$ cat src/rtl/keyboard_pkg.sv
// Shared scan-code constants, decoder state type and frame-check helper for the PS/2 keyboard front end.
package keyboard_pkg;

   localparam logic [7:0] SC_EXT   = 8'hE0;
   localparam logic [7:0] SC_BREAK = 8'hF0;
   localparam logic [7:0] SC_SPACE = 8'h29;
   localparam logic [7:0] SC_LEFT  = 8'h6B;
   localparam logic [7:0] SC_RIGHT = 8'h74;
   localparam logic [7:0] SC_W     = 8'h1D;
   localparam logic [7:0] SC_A     = 8'h1C;
   localparam logic [7:0] SC_D     = 8'h23;

   localparam int unsigned FRAME_BITS = 11;
   localparam int unsigned BIT_CNT_W  = 4;

   typedef enum logic [1:0] {
      DEC_IDLE,
      DEC_EXT,
      DEC_BREAK,
      DEC_EXT_BREAK
   } dec_state_t;

   // Odd parity across data+parity and a high stop bit mark a good frame.
   function automatic logic frame_ok(input logic [7:0] data, input logic par, input logic stop);
      return (^{data, par}) & stop;
   endfunction

endpackage

$ cat src/rtl/ps2_rx.sv
// PS/2 device-to-host receiver: pin synchroniser, falling-edge sampler, frame check and
// inactivity timeout that aborts a partial frame.
module ps2_rx
   import keyboard_pkg::*;
#(
   parameter int unsigned TIMEOUT_CYCLES = 65_000,
   parameter int unsigned SYNC_STAGES    = 2
) (
   input  logic       clk,
   input  logic       rst,
   input  logic       ps2_clk,
   input  logic       ps2_data,
   output logic [7:0] scan_code,
   output logic       scan_valid,
   output logic       frame_err
);

   localparam int unsigned TMO_W    = $clog2(TIMEOUT_CYCLES + 1);
   localparam int unsigned LAST_BIT = FRAME_BITS - 1;

   logic [SYNC_STAGES-1:0] clk_sync_q, clk_sync_d;
   logic [SYNC_STAGES-1:0] data_sync_q, data_sync_d;
   logic                   clk_prev_q, clk_prev_d;
   logic [BIT_CNT_W-1:0]   bit_cnt_q, bit_cnt_d;
   logic [7:0]             shift_q, shift_d;
   logic                   par_q, par_d;
   logic [TMO_W-1:0]       tmo_q, tmo_d;
   logic [7:0]             scan_code_q, scan_code_d;
   logic                   scan_valid_q, scan_valid_d;
   logic                   frame_err_q, frame_err_d;

   logic clk_s_c;
   logic data_s_c;
   logic fall_c;

   assign clk_s_c  = clk_sync_q[SYNC_STAGES-1];
   assign data_s_c = data_sync_q[SYNC_STAGES-1];
   assign fall_c   = clk_prev_q & ~clk_s_c;

   always_comb begin
      clk_sync_d   = {clk_sync_q[SYNC_STAGES-2:0], ps2_clk};
      data_sync_d  = {data_sync_q[SYNC_STAGES-2:0], ps2_data};
      clk_prev_d   = clk_s_c;
      bit_cnt_d    = bit_cnt_q;
      shift_d      = shift_q;
      par_d        = par_q;
      tmo_d        = tmo_q;
      scan_code_d  = scan_code_q;
      scan_valid_d = 1'b0;
      frame_err_d  = 1'b0;

      if (fall_c) begin
         tmo_d = '0;
         if (bit_cnt_q == '0) begin
            // A high start bit is line noise, not a frame.
            if (!data_s_c) bit_cnt_d = BIT_CNT_W'(1);
         end else if (bit_cnt_q <= BIT_CNT_W'(8)) begin
            shift_d   = {data_s_c, shift_q[7:1]};
            bit_cnt_d = bit_cnt_q + BIT_CNT_W'(1);
         end else if (bit_cnt_q < BIT_CNT_W'(LAST_BIT)) begin
            par_d     = data_s_c;
            bit_cnt_d = bit_cnt_q + BIT_CNT_W'(1);
         end else begin
            bit_cnt_d = '0;
            if (frame_ok(shift_q, par_q, data_s_c)) begin
               scan_code_d  = shift_q;
               scan_valid_d = 1'b1;
            end else begin
               frame_err_d = 1'b1;
            end
         end
      end else if (bit_cnt_q != '0) begin
         if (tmo_q == TMO_W'(TIMEOUT_CYCLES - 1)) begin
            bit_cnt_d   = '0;
            tmo_d       = '0;
            frame_err_d = 1'b1;
         end else begin
            tmo_d = tmo_q + TMO_W'(1);
         end
      end else begin
         tmo_d = '0;
      end
   end

   // Synchroniser resets to the idle-high line level so reset release cannot fake an edge.
   always_ff @(posedge clk or negedge rst) begin
      if (!rst) begin
         clk_sync_q   <= '1;
         data_sync_q  <= '1;
         clk_prev_q   <= 1'b1;
         bit_cnt_q    <= '0;
         shift_q      <= '0;
         par_q        <= 1'b0;
         tmo_q        <= '0;
         scan_code_q  <= '0;
         scan_valid_q <= 1'b0;
         frame_err_q  <= 1'b0;
      end else begin
         clk_sync_q   <= clk_sync_d;
         data_sync_q  <= data_sync_d;
         clk_prev_q   <= clk_prev_d;
         bit_cnt_q    <= bit_cnt_d;
         shift_q      <= shift_d;
         par_q        <= par_d;
         tmo_q        <= tmo_d;
         scan_code_q  <= scan_code_d;
         scan_valid_q <= scan_valid_d;
         frame_err_q  <= frame_err_d;
      end
   end

   assign scan_code  = scan_code_q;
   assign scan_valid = scan_valid_q;
   assign frame_err  = frame_err_q;

endmodule

$ cat src/rtl/keyboard_ctl.sv
// PS/2 keyboard front end: receiver plus set-2 make/break decoder driving held-key levels.
// Define KEYBOARD_WASD_EN to also map W/A/D onto space/left/right.
module keyboard_ctl
   import keyboard_pkg::*;
#(
   parameter int unsigned TIMEOUT_CYCLES = 65_000,
   parameter int unsigned SYNC_STAGES    = 2
) (
   input  logic       clk,
   input  logic       rst,
   input  logic       ps2_clk,
   input  logic       ps2_data,
   output logic       key_space,
   output logic       key_left,
   output logic       key_right,
   output logic [7:0] scan_code,
   output logic       scan_valid,
   output logic       frame_err
);

   logic [7:0] rx_code;
   logic       rx_valid;
   logic       rx_err;

   ps2_rx #(
      .TIMEOUT_CYCLES (TIMEOUT_CYCLES),
      .SYNC_STAGES    (SYNC_STAGES)
   ) u_rx (
      .clk        (clk),
      .rst        (rst),
      .ps2_clk    (ps2_clk),
      .ps2_data   (ps2_data),
      .scan_code  (rx_code),
      .scan_valid (rx_valid),
      .frame_err  (rx_err)
   );

   assign scan_code  = rx_code;
   assign scan_valid = rx_valid;
   assign frame_err  = rx_err;

   dec_state_t state_q, state_d;
   logic space_q, space_d;
   logic left_q, left_d;
   logic right_q, right_d;
   logic key_space_q, key_space_d;
   logic key_left_q, key_left_d;
   logic key_right_q, key_right_d;
`ifdef KEYBOARD_WASD_EN
   logic w_q, w_d;
   logic a_q, a_d;
   logic d_q, d_d;
`endif

   logic upd_c;
   logic upd_ext_c;
   logic upd_lvl_c;

   always_comb begin
      state_d   = state_q;
      space_d   = space_q;
      left_d    = left_q;
      right_d   = right_q;
      upd_c     = 1'b0;
      upd_ext_c = 1'b0;
      upd_lvl_c = 1'b0;
`ifdef KEYBOARD_WASD_EN
      w_d = w_q;
      a_d = a_q;
      d_d = d_q;
`endif

      if (rx_err) begin
         state_d = DEC_IDLE;
      end else if (rx_valid) begin
         case (state_q)
            DEC_IDLE: begin
               if (rx_code == SC_EXT) begin
                  state_d = DEC_EXT;
               end else if (rx_code == SC_BREAK) begin
                  state_d = DEC_BREAK;
               end else begin
                  upd_c     = 1'b1;
                  upd_lvl_c = 1'b1;
               end
            end
            DEC_EXT: begin
               if (rx_code == SC_BREAK) begin
                  state_d = DEC_EXT_BREAK;
               end else if (rx_code != SC_EXT) begin
                  upd_c     = 1'b1;
                  upd_ext_c = 1'b1;
                  upd_lvl_c = 1'b1;
                  state_d   = DEC_IDLE;
               end
            end
            DEC_BREAK: begin
               upd_c   = 1'b1;
               state_d = DEC_IDLE;
            end
            DEC_EXT_BREAK: begin
               upd_c     = 1'b1;
               upd_ext_c = 1'b1;
               state_d   = DEC_IDLE;
            end
            default: state_d = DEC_IDLE;
         endcase
      end

      // Keypad 6B/74 arrive without E0 and must not alias the arrow keys.
      if (upd_c) begin
         if (!upd_ext_c && rx_code == SC_SPACE) space_d = upd_lvl_c;
         if ( upd_ext_c && rx_code == SC_LEFT)  left_d  = upd_lvl_c;
         if ( upd_ext_c && rx_code == SC_RIGHT) right_d = upd_lvl_c;
`ifdef KEYBOARD_WASD_EN
         if (!upd_ext_c && rx_code == SC_W) w_d = upd_lvl_c;
         if (!upd_ext_c && rx_code == SC_A) a_d = upd_lvl_c;
         if (!upd_ext_c && rx_code == SC_D) d_d = upd_lvl_c;
`endif
      end

`ifdef KEYBOARD_WASD_EN
      key_space_d = space_d | w_d;
      key_left_d  = left_d  | a_d;
      key_right_d = right_d | d_d;
`else
      key_space_d = space_d;
      key_left_d  = left_d;
      key_right_d = right_d;
`endif
   end

   always_ff @(posedge clk or negedge rst) begin
      if (!rst) begin
         state_q     <= DEC_IDLE;
         space_q     <= 1'b0;
         left_q      <= 1'b0;
         right_q     <= 1'b0;
         key_space_q <= 1'b0;
         key_left_q  <= 1'b0;
         key_right_q <= 1'b0;
`ifdef KEYBOARD_WASD_EN
         w_q         <= 1'b0;
         a_q         <= 1'b0;
         d_q         <= 1'b0;
`endif
      end else begin
         state_q     <= state_d;
         space_q     <= space_d;
         left_q      <= left_d;
         right_q     <= right_d;
         key_space_q <= key_space_d;
         key_left_q  <= key_left_d;
         key_right_q <= key_right_d;
`ifdef KEYBOARD_WASD_EN
         w_q         <= w_d;
         a_q         <= a_d;
         d_q         <= d_d;
`endif
      end
   end

   assign key_space = key_space_q;
   assign key_left  = key_left_q;
   assign key_right = key_right_q;

endmodule

$ cat config.mk
export PLATFORM = asap7
export DESIGN_NAME = keyboard_ctl
export DESIGN_NICKNAME = d
export VERILOG_FILES = /design/src/rtl/keyboard_pkg.sv /design/src/rtl/ps2_rx.sv /design/src/rtl/keyboard_ctl.sv
export SDC_FILE = /design/constraint.sdc
export NUM_CORES = 1
export LEC_CHECK = 0
export BUFFER_PORTS_ARGS = -buffer_cell BUFx2_ASAP7_75t_R
export CAP_MARGIN = 5
export CORE_UTILIZATION = 43
export CORNER = BC
export CTS_BUF_LIST = BUFx4_ASAP7_75t_R BUFx8_ASAP7_75t_R
export CTS_CLUSTER_DIAMETER = 5
export DETAILED_ROUTE_END_ITERATION = 16
export PLACE_DENSITY = 0.67
export SLEW_MARGIN = 20
export SYNTH_ARGS = -nofsm -noshare
export SYNTH_HDL_FRONTEND = slang
export SYNTH_SLANG_ARGS = --single-unit
$ cat constraint.sdc
# times in ps, capacitances in fF
create_clock -name clk -period 240 [get_ports clk]
set_clock_uncertainty 10 [all_clocks]
set_input_delay 48 -clock clk [delete_from_list [all_inputs] [get_ports clk]]
set_output_delay 48 -clock clk [all_outputs]
set_load 2 [all_outputs]
==> results_dict.tcl, run 1 <==
set metrics [dict create \
    dr_total_vias 2262 \
    fmax_ghz 4.375 \
    synth-seq-cells 49 \
    globalplace.congestion 0.5177 \
    grt_pass1_wl_microns 910 \
    track_usage 0.05493 \
    fp.dieH_microns 11.12 \
    cts_setup_buffers 0 \
    drv_cap 0 \
    final_nets 316 \
    top_layer_used "M5" \
    worst-path-buf-inv 0 \
    gr-total-overflow 0 \
    synth_top_area_share 0.5189 \
    rows 33 \
    n_antenna_cell 0 \
    required_ps 261 \
    wl_m3_microns 270 \
    hold_depth 2 \
    start_kind "flop" \
    path_max_fanout 5 \
    leakage_nw 20.82 \
    fillers 442 \
    crit_chain "OR5x2, OR4x2, OR3x2, OR2x2, NAND2x1, AND3x2" \
    synth_cells 229 \
    ctsHtreeMaxLevel 2 \
    arrival_ps 250 \
    io_buffers 16 \
    synthTopCellsByArea "DFFASRHQNx1 (52%), AOI21x1 (5.2%), XNOR2x2 (4.5%)" \
    crit_path_max_incr_delay_ps 49 \
    root_buffer "BUFx4" \
    cts_tree "built" \
    crit_type "reg -> reg" \
    drc 0 \
    cts_made_buffers 5 \
    hold_class "in -> reg" \
    grt_pass1_vias 2134 \
    period_needed_ps 228.6 \
    ys_warn_count 1 \
    drive_gt1_frac 0.2875 \
    power_mw 1.139 \
    dp_hpwl_microns 409.1 \
    fin_setup_tns_ps 0 \
    hold_viol 0 \
    path_clk_slew_ps 20 \
    synthAdderAreaFrac 0 \
    peakVddDrop_mv 7.689 \
    final_antenna_net_count 0 \
    syn_avg_cell_area_sq_um 0.1563 \
    area_delta_synth_final_pct 19.88 \
    dieWidth_microns 11.12 \
    tightest_slew_ps 94.22 \
    rsz0062_at_grt "false" \
    wl_m4_microns 41 \
    relSlewSlack 0.7056 \
    ys_async_sr_fraction 1.000 \
    core_area_sq_um 80.83 \
    synthSimpleGateAreaFrac 0.2737 \
    totalWireLength_microns 531 \
    status "complete, no violations" \
    dieArea_sq_um 123.7 \
    slowest_stage "DFFASRHQNx1" \
    postCtsResizedCells 0 \
    worstSetupPathDepth 6 \
    routedLengthm2_microns 211 \
    yosysUniqueCellTypes 30 \
    setup_viol_count_final 0 \
    p_per_area_nw_per_um2 26530 \
    r2r_cells 6 \
    routedWlPerCell_microns 1.401 \
    viasPerCell 5.968 \
    synthXorXnorAreaFrac 0.05377 \
    clock_sinks 49 \
    start_util 0.4428 \
    io_pins 17 \
    critPathCaptureType "flop" \
    fin_crit_sh 0.9525 \
    netlist_area_sq_um 35.79 \
    synth_comb_area_leader "simple AND/OR/NAND/NOR gates" \
    drt_pass1_iterations 3 \
    grt_max_degree 41 \
    drv_slew 0 \
    synth-compound-area-share 0.1092 \
    critPathTopFamily "simple AND/OR/NAND/NOR gates" \
    drtIter0Drc 69 \
    clk_latency_ps 43 \
    synth_seq_area_share 0.5189 \
    synth_top_area_cell "DFFASRHQNx1" \
    synthFlopType "DFFASRHQNx1" \
    clockBufferDepth 2 \
]
synthesized netlist by cell type (2+ instances only):
master	instances
AOI21x1	16
OR2x2	5
DFFASRHQNx1	49
NOR2x1	9
OA21x2	5
AND3x1	17
BUFx2	5
XNOR2x2	10
OR3x4	3
NAND2x1	17
INVx1	27
OR2x4	4
OAI21x1	4
AO21x1	8
AND5x1	3
NOR3x1	2
AND4x1	15
AND2x2	14
XOR2x2	2
OR4x1	4
sequential cells by signal (all words and copies together) (netlist names), 2 cells and up:
name and flops:
u_rx.data_sync_q 2, u_rx.scan_code 8, u_rx.clk_sync_q 2, u_rx.shift_q 8
state_q 2, u_rx.bit_cnt_q 4, u_rx.tmo_q 16
cell usage in the layout (no fill, tap or decap), types with 8 or more instances in the layout:
master and instances:
NAND2x1 17, AOI21x1 16, BUFx3 14, AND4x1 15, INVx1 27, XNOR2x2 10, DFFASRHQNx1 49, AND3x1 17
NOR2x1 9, AO21x1 8, TIEHIx1 49, AND2x2 14, BUFx2 19
routing by layer:
metal / vias to the layer above / global-route usage
M7: - / 0
M6: 0 / 0
M5: 0 / 0.01187
M4: 6 / 0.01698
M3: 85 / 0.1145
M2: 1284 / 0.1233
M1: 887 / -
through the flow:
stage,hold WS [ps],setup slack (ps),cell area [sq um],utilization,cells
5_1_grt,2.075,9.908,42.91,0.5308,379
6_report,3.246,11.40,42.91,0.5308,379
4_1_cts,2.767,12.05,42.91,0.5308,379
3_3_place_gp,20.94,17.03,41.84,0.5177,368
3_5_place_dp,21.37,14.55,41.84,0.5177,368
2_1_floorplan,12.21,0.9894,37.89,-,277
final cells by class:
class | instances | area (sq um) | area share
multi-input cells | 147 | 15.63 | 0.3643
inverters | 27 | 1.181 | 0.02752
tie cells | 49 | 2.143 | 0.04995
clock inverters | 2 | 0.1604 | 0.003738
flip-flops and latches | 49 | 18.57 | 0.4329
repair buffers | 33 | 2.610 | 0.06082
well taps | 66 | 1.925 | 0.04485
clock buffers | 6 | 0.6853 | 0.01597
worst register-to-register path: cells and delay by family (launching register included):
family,cells,stage delay (ps)
AND/OR/NAND/NOR,6,158
flip-flops,1,49
worst paths after layout:
check / from / endpoint / slack (ps)
max in group asynchronous: rst / u_rx.shift_q[2] / 150
min in group asynchronous: rst / u_rx.bit_cnt_q[0] / 5
setup / recovery: u_rx.tmo_q[4] / u_rx.tmo_q[14] / 11
hold reg to reg: u_rx.data_sync_q[0] / u_rx.data_sync_q[1] / 19
setup reg to reg: u_rx.tmo_q[4] / u_rx.tmo_q[14] / 11
hold / removal: ps2_clk / u_rx.clk_sync_q[0] / 3
repair_timing:
item,CTS,global route
setup endpoints to repair,0,0
hold endpoints to repair,11,0
hold buffers,3,0
report_power, final:
| group | leakage [nW] | switching, mW | internal (mW) |
|---|---|---|---|
| clock network | 0.647 | 0.0992 | 0.0738 |
| logic | 14.8 | 0.293 | 0.271 |
| registers | 5.33 | 0.0703 | 0.332 |
| total | 20.8 | 0.462 | 0.676 |
cell families (layout without fill, tap and decap cells):
family                    Yosys count  in the layout
AOI/OAI and AO/OA                  36             36
xor gates and xnor gates           12             12
buffers and inverters              32             68
DFF                                49             49
other                               1             49
and+or+nand+nor                    99             99
No activity file was read; power rests on OpenSTA's default activity.
==> run 2, diff against run 1 <==
--- a/config.mk
+++ b/config.mk
@@ -7,12 +7,13 @@
 export LEC_CHECK = 0
 export BUFFER_PORTS_ARGS = -buffer_cell BUFx2_ASAP7_75t_R
 export CAP_MARGIN = 5
+export CORE_MARGIN = 1
 export CORE_UTILIZATION = 43
 export CORNER = BC
 export CTS_BUF_LIST = BUFx4_ASAP7_75t_R BUFx8_ASAP7_75t_R
 export CTS_CLUSTER_DIAMETER = 5
 export DETAILED_ROUTE_END_ITERATION = 16
-export PLACE_DENSITY = 0.67
+export PLACE_DENSITY = 0.65
 export SLEW_MARGIN = 20
 export SYNTH_ARGS = -nofsm -noshare
 export SYNTH_HDL_FRONTEND = slang
==> constraint.sdc (replaced) <==
# times in ps, capacitances in fF
create_clock -name clk -period 260 [get_ports clk]
set_clock_uncertainty 10 [all_clocks]
set_input_delay 52 -clock clk [delete_from_list [all_inputs] [get_ports clk]]
set_output_delay 52 -clock clk [all_outputs]
set_load 2 [all_outputs]
==> results_dict.tcl, run 2 (same netlist as run 1, synthesis figures left out) <==
set metrics [dict create \
    status "complete, no violations" \
    p_per_area_nw_per_um2 24440 \
    grt_max_degree 26 \
    cts_tree "built" \
    power_mw 1.024 \
    fin_crit_sh 0.8923 \
    tightest_slew_ps 86.88 \
    final.setup.worst_slack_ps 27.99 \
    mostFrequentLayoutCells "DFFASRHQNx1 (49), TIEHIx1 (49), INVx1 (27)" \
    top_register "u_rx.tmo_q" \
    final_antenna_net_count 0 \
    n_antenna_cell 0 \
    dp_worst_setup_slack_ps 31.93 \
    required_ps 280 \
    cts_made_buffers 5 \
    dieArea_sq_um 123.7 \
    dieWidth_microns 11.12 \
    io_buffers 16 \
    clock_sinks 49 \
    hold_end "u_rx.clk_sync_q[0]" \
    drtIter0Drc 57 \
    area_delta_synth_final_pct 17.07 \
    start_kind "flop" \
    setup_viol_count_final 0 \
    grt_pass1_vias 2036 \
    critPathCaptureType "flop" \
    r2r_cells 6 \
    arrival_ps 252 \
    r2r_setup_slack_ps 28 \
    drv_slew 0 \
    hold_path.startpoint "ps2_clk" \
    fin_setup_tns_ps 0 \
    rsz0062_at_grt "false" \
    start_util 0.4428 \
    globalplace.congestion 0.5107 \
    drt_pass1_iterations 4 \
    rows 33 \
    relSlewSlack 0.7285 \
    fp.dieH_microns 11.12 \
    track_usage 0.05611 \
    hold_depth 2 \
    fmax_ghz 4.310 \
    clk_latency_ps 43 \
    crit_type "reg -> reg" \
    r2r_start "u_rx.tmo_q[2]" \
    gr-total-overflow 0 \
    largest_reg_flops 16 \
    cts_setup_buffers 0 \
    final_nets 305 \
    fillers 443 \
    io_pins 17 \
    dp_hpwl_microns 396.4 \
    peakVddDrop_mv 9.059 \
    clockBufferDepth 2 \
    viasPerCell 6.027 \
    core_area_sq_um 80.83 \
    path_max_fanout 5 \
    reg2reg_to "u_rx.tmo_q[14]" \
    drv_cap 0 \
    grt_pass1_wl_microns 913 \
    drive_gt1_frac 0.2591 \
    period_needed_ps 232.0 \
    ctsHtreeMaxLevel 2 \
    routedWlPerCell_microns 1.431 \
    drc 0 \
    leakage_nw 19.74 \
    path_clk_slew_ps 20 \
    hold_viol 0 \
    totalWireLength_microns 525 \
    dr_total_vias 2212 \
    root_buffer "BUFx4" \
    hold_class "in -> reg" \
]
## run 2: changes by cell type in the layout (fill, tap and decap cells not counted)
cell   change
BUFx2      -1
BUFx3     -10
BUFx4      +1
INVx3      -1
INVx4      -1
## run 2: how the worst max path moves through the flow
stage          slack, ps  cells past startpoint     startpoint              to
2_1_floorplan         19                      6  u_rx.tmo_q[0]  u_rx.tmo_q[14]
3_3_place_gp          34                      6  u_rx.tmo_q[2]  u_rx.tmo_q[14]
3_5_place_dp          32                      6  u_rx.tmo_q[2]  u_rx.tmo_q[14]
4_1_cts               28                      6  u_rx.tmo_q[2]  u_rx.tmo_q[14]
5_1_grt               22                      6  u_rx.tmo_q[2]  u_rx.tmo_q[14]
6_report              28                      6  u_rx.tmo_q[2]  u_rx.tmo_q[14]
## run 2: where the power goes
part / switching [mW] / internal, mW
clock: 0.0840 / 0.0727
sequential: 0.0850 / 0.306
combinational: 0.248 / 0.228
total: 0.417 / 0.607
## run 2: critical path, stage by stage, from the launching register on
cell         delay (ps)
DFFASRHQNx1          54
OR5x2                39
OR4x2                38
OR3x2                29
OR2x2                19
NAND2x1               8
AND3x2               21
## run 2: layout make-up
| type | count | area [sq um] | share of cell area |
|---|---|---|---|
| Sequential cell | 49 | 18.57 | 0.4433 |
| Multi-Input combinational cell | 147 | 15.63 | 0.3730 |
| Tie cell | 49 | 2.143 | 0.05115 |
| Tap cell | 66 | 1.925 | 0.04593 |
| Timing Repair Buffer | 22 | 1.662 | 0.03967 |
| Inverter | 27 | 1.181 | 0.02818 |
| Clock buffer | 7 | 0.7873 | 0.01879 |
## run 2: routing by layer
layer  share of wire  up-vias  wire (microns)  global-route usage
M7                 0        -               0                   0
M5             0.023        0              12             0.01662
M4             0.048       16              25             0.01796
M1                 -      864               -                   -
M3              0.50       72             262              0.1095
M2              0.43     1260             226              0.1306
M6                 0        0               0                   0
## run 2: timing repair
action / 4_1_cts / 5_1_grt
gates resized for setup: 0 / 0
hold buffers: 2 / 0
endpoints found under the hold margin: 2 / 0
## run 2: per-stage QoR
step / hold WS [ps] / area (sq um) / util / instances
4_1_cts: 6.953 / 41.90 / 0.5184 / 367
5_1_grt: 4.655 / 41.90 / 0.5184 / 367
6_report: 6.758 / 41.90 / 0.5184 / 367
3_3_place_gp: 21.43 / 40.97 / 0.5069 / 358
2_1_floorplan: 16.21 / 37.89 / - / 277
3_5_place_dp: 21.57 / 40.97 / 0.5069 / 358
==> run 3, diff against run 2 <==
==> constraint.sdc (replaced) <==
# times in ps, capacitances in fF
create_clock -name clk -period 260 [get_ports clk]
set_clock_uncertainty 10 [all_clocks]
set_input_delay 13 -clock clk [delete_from_list [all_inputs] [get_ports clk]]
set_output_delay 13 -clock clk [all_outputs]
set_load 2 [all_outputs]
==> results_dict.tcl, run 3 (same netlist as run 1, synthesis figures left out) <==
set metrics [dict create \
    status "complete, no violations" \
    track_usage 0.05942 \
    drv_cap 0 \
    hold_depth 5 \
    path_max_fanout 5 \
    globalplace.congestion 0.5106 \
    drc 0 \
    viasPerCell 5.950 \
    dp.cells 358 \
    fin_crit_sh 0.8941 \
    period_needed_ps 232.5 \
    fillers 452 \
    crit_type "reg -> reg" \
    clockBufferDepth 2 \
    peakVddDrop_mv 8.368 \
    cts_made_buffers 5 \
    dp_worst_setup_slack_ps 31.28 \
    dieArea_sq_um 123.7 \
    multi_input_area_sq_um 15.63 \
    ctsHtreeMaxLevel 2 \
    fmax_ghz 4.302 \
    area_delta_synth_final_pct 19.31 \
    routedWlPerCell_microns 1.495 \
    postCtsResizedCells 0 \
    rows 33 \
    r2r_cells 6 \
    setup_viol_count_final 0 \
    leakage_nw 20.22 \
    relSlewSlack 0.7052 \
    totalWireLength_microns 565 \
    hold_viol 0 \
    fin_cells 378 \
    gr-total-overflow 0 \
    n_antenna_cell 0 \
    reg2reg_to "u_rx.tmo_q[14]" \
    worst-path-buf-inv 0 \
    tightest_slew_ps 94.33 \
    clk_latency_ps 43 \
    dp_hpwl_microns 398.5 \
    fp.dieH_microns 11.12 \
    io_pins 17 \
    dr_total_vias 2249 \
    hold_end "u_rx.clk_sync_q[0]" \
    largest_reg_flops 16 \
    critPathTopFamily "simple AND/OR/NAND/NOR gates" \
    seqCellArea_sq_um 18.57 \
    hold_path.startpoint "ps2_clk" \
    core_area_sq_um 80.83 \
    drt_pass1_iterations 3 \
    p_per_area_nw_per_um2 24080 \
    final_antenna_net_count 0 \
    r2r_start "u_rx.tmo_q[2]" \
    final_nets 316 \
    hold_class "in -> reg" \
    start_kind "flop" \
    critPathCaptureType "flop" \
    io_buffers 16 \
    arrival_ps 252 \
    r2r_setup_slack_ps 28 \
    drv_slew 0 \
    fin_setup_tns_ps 0 \
    crit_chain "OR5x2, OR4x2, OR3x2, OR2x2, NAND2x1, AND3x2" \
    power_mw 1.028 \
    dieWidth_microns 11.12 \
    cts_tree "built" \
    grt_pass1_vias 2140 \
    path_clk_slew_ps 19 \
    slowest_stage "DFFASRHQNx1" \
    grt_pass1_wl_microns 973 \
    required_ps 279 \
    crit_path_max_incr_delay_ps 54 \
    mostFrequentLayoutCells "DFFASRHQNx1 (49), TIEHIx1 (49), BUFx2 (29)" \
    root_buffer "BUFx4" \
    clock_sinks 49 \
    final.setup.worst_slack_ps 27.53 \
    drive_gt1_frac 0.2853 \
    grt_max_degree 30 \
    rsz0062_at_grt "false" \
    drtIter0Drc 67 \
    top_register "u_rx.tmo_q" \
    start_util 0.4428 \
]
==> run 3: repair_timing <==
action	4_1_cts	5_1_grt
hold buffers	13	0
setup endpoints to repair	0	0
endpoints found under the hold margin	36	0
setup buffers	0	0
==> run 3: worst max path at each step <==
stage	startpoint	to	depth (start not counted)
after floorplan	u_rx.tmo_q[0]	u_rx.tmo_q[14]	6
after global placement	u_rx.tmo_q[2]	u_rx.tmo_q[14]	6
after detailed placement	u_rx.tmo_q[2]	u_rx.tmo_q[14]	6
after CTS	u_rx.tmo_q[2]	u_rx.tmo_q[14]	6
after global routing	u_rx.tmo_q[2]	u_rx.tmo_q[14]	6
final	u_rx.tmo_q[2]	u_rx.tmo_q[14]	6
==> run 3: worst min-delay path, cell delays in order <==
cell and delay, ps:
BUFx2 10, BUFx2 12, BUFx2 12, BUFx2 12
BUFx2 12
==> run 3: cell type report <==
type	count	area share
Tap cell	66	0.04507
Multi-Input combinational cell	147	0.3660
Tie cell	49	0.05019
Inverter	27	0.02765
Clock buffer	7	0.01844
Timing Repair Buffer	33	0.05770
Sequential cell	49	0.4350
==> run 3: power breakdown <==
group,switching [mW],leakage (nW),total [mW],internal (mW)
Combinational,0.250,14.3,0.481,0.231
Sequential,0.0848,5.33,0.391,0.307
Clock,0.0834,0.609,0.156,0.0727
Total,0.418,20.2,1.03,0.610
==> run 3: layer usage <==
layer | up-vias | track usage | routed length [microns]
M1 | 886 | - | -
M2 | 1283 | 0.1342 | 236
M3 | 65 | 0.1245 | 288
M4 | 15 | 0.01633 | 29
M5 | 0 | 0.01357 | 11
M6 | 0 | 0 | 0
M7 | - | 0 | 0
==> run 3: per-stage QoR <==
| stage | cell area, sq um | util | hold WS, ps |
|---|---|---|---|
| after detailed placement | 40.97 | 0.5069 | 4.125 |
| after global placement | 40.97 | 0.5069 | 4.098 |
| final | 42.70 | 0.5283 | 4.610 |
| after global routing | 42.70 | 0.5283 | 4.427 |
| after floorplan | 37.89 | - | -22.79 |
| after CTS | 42.70 | 0.5283 | 3.941 |
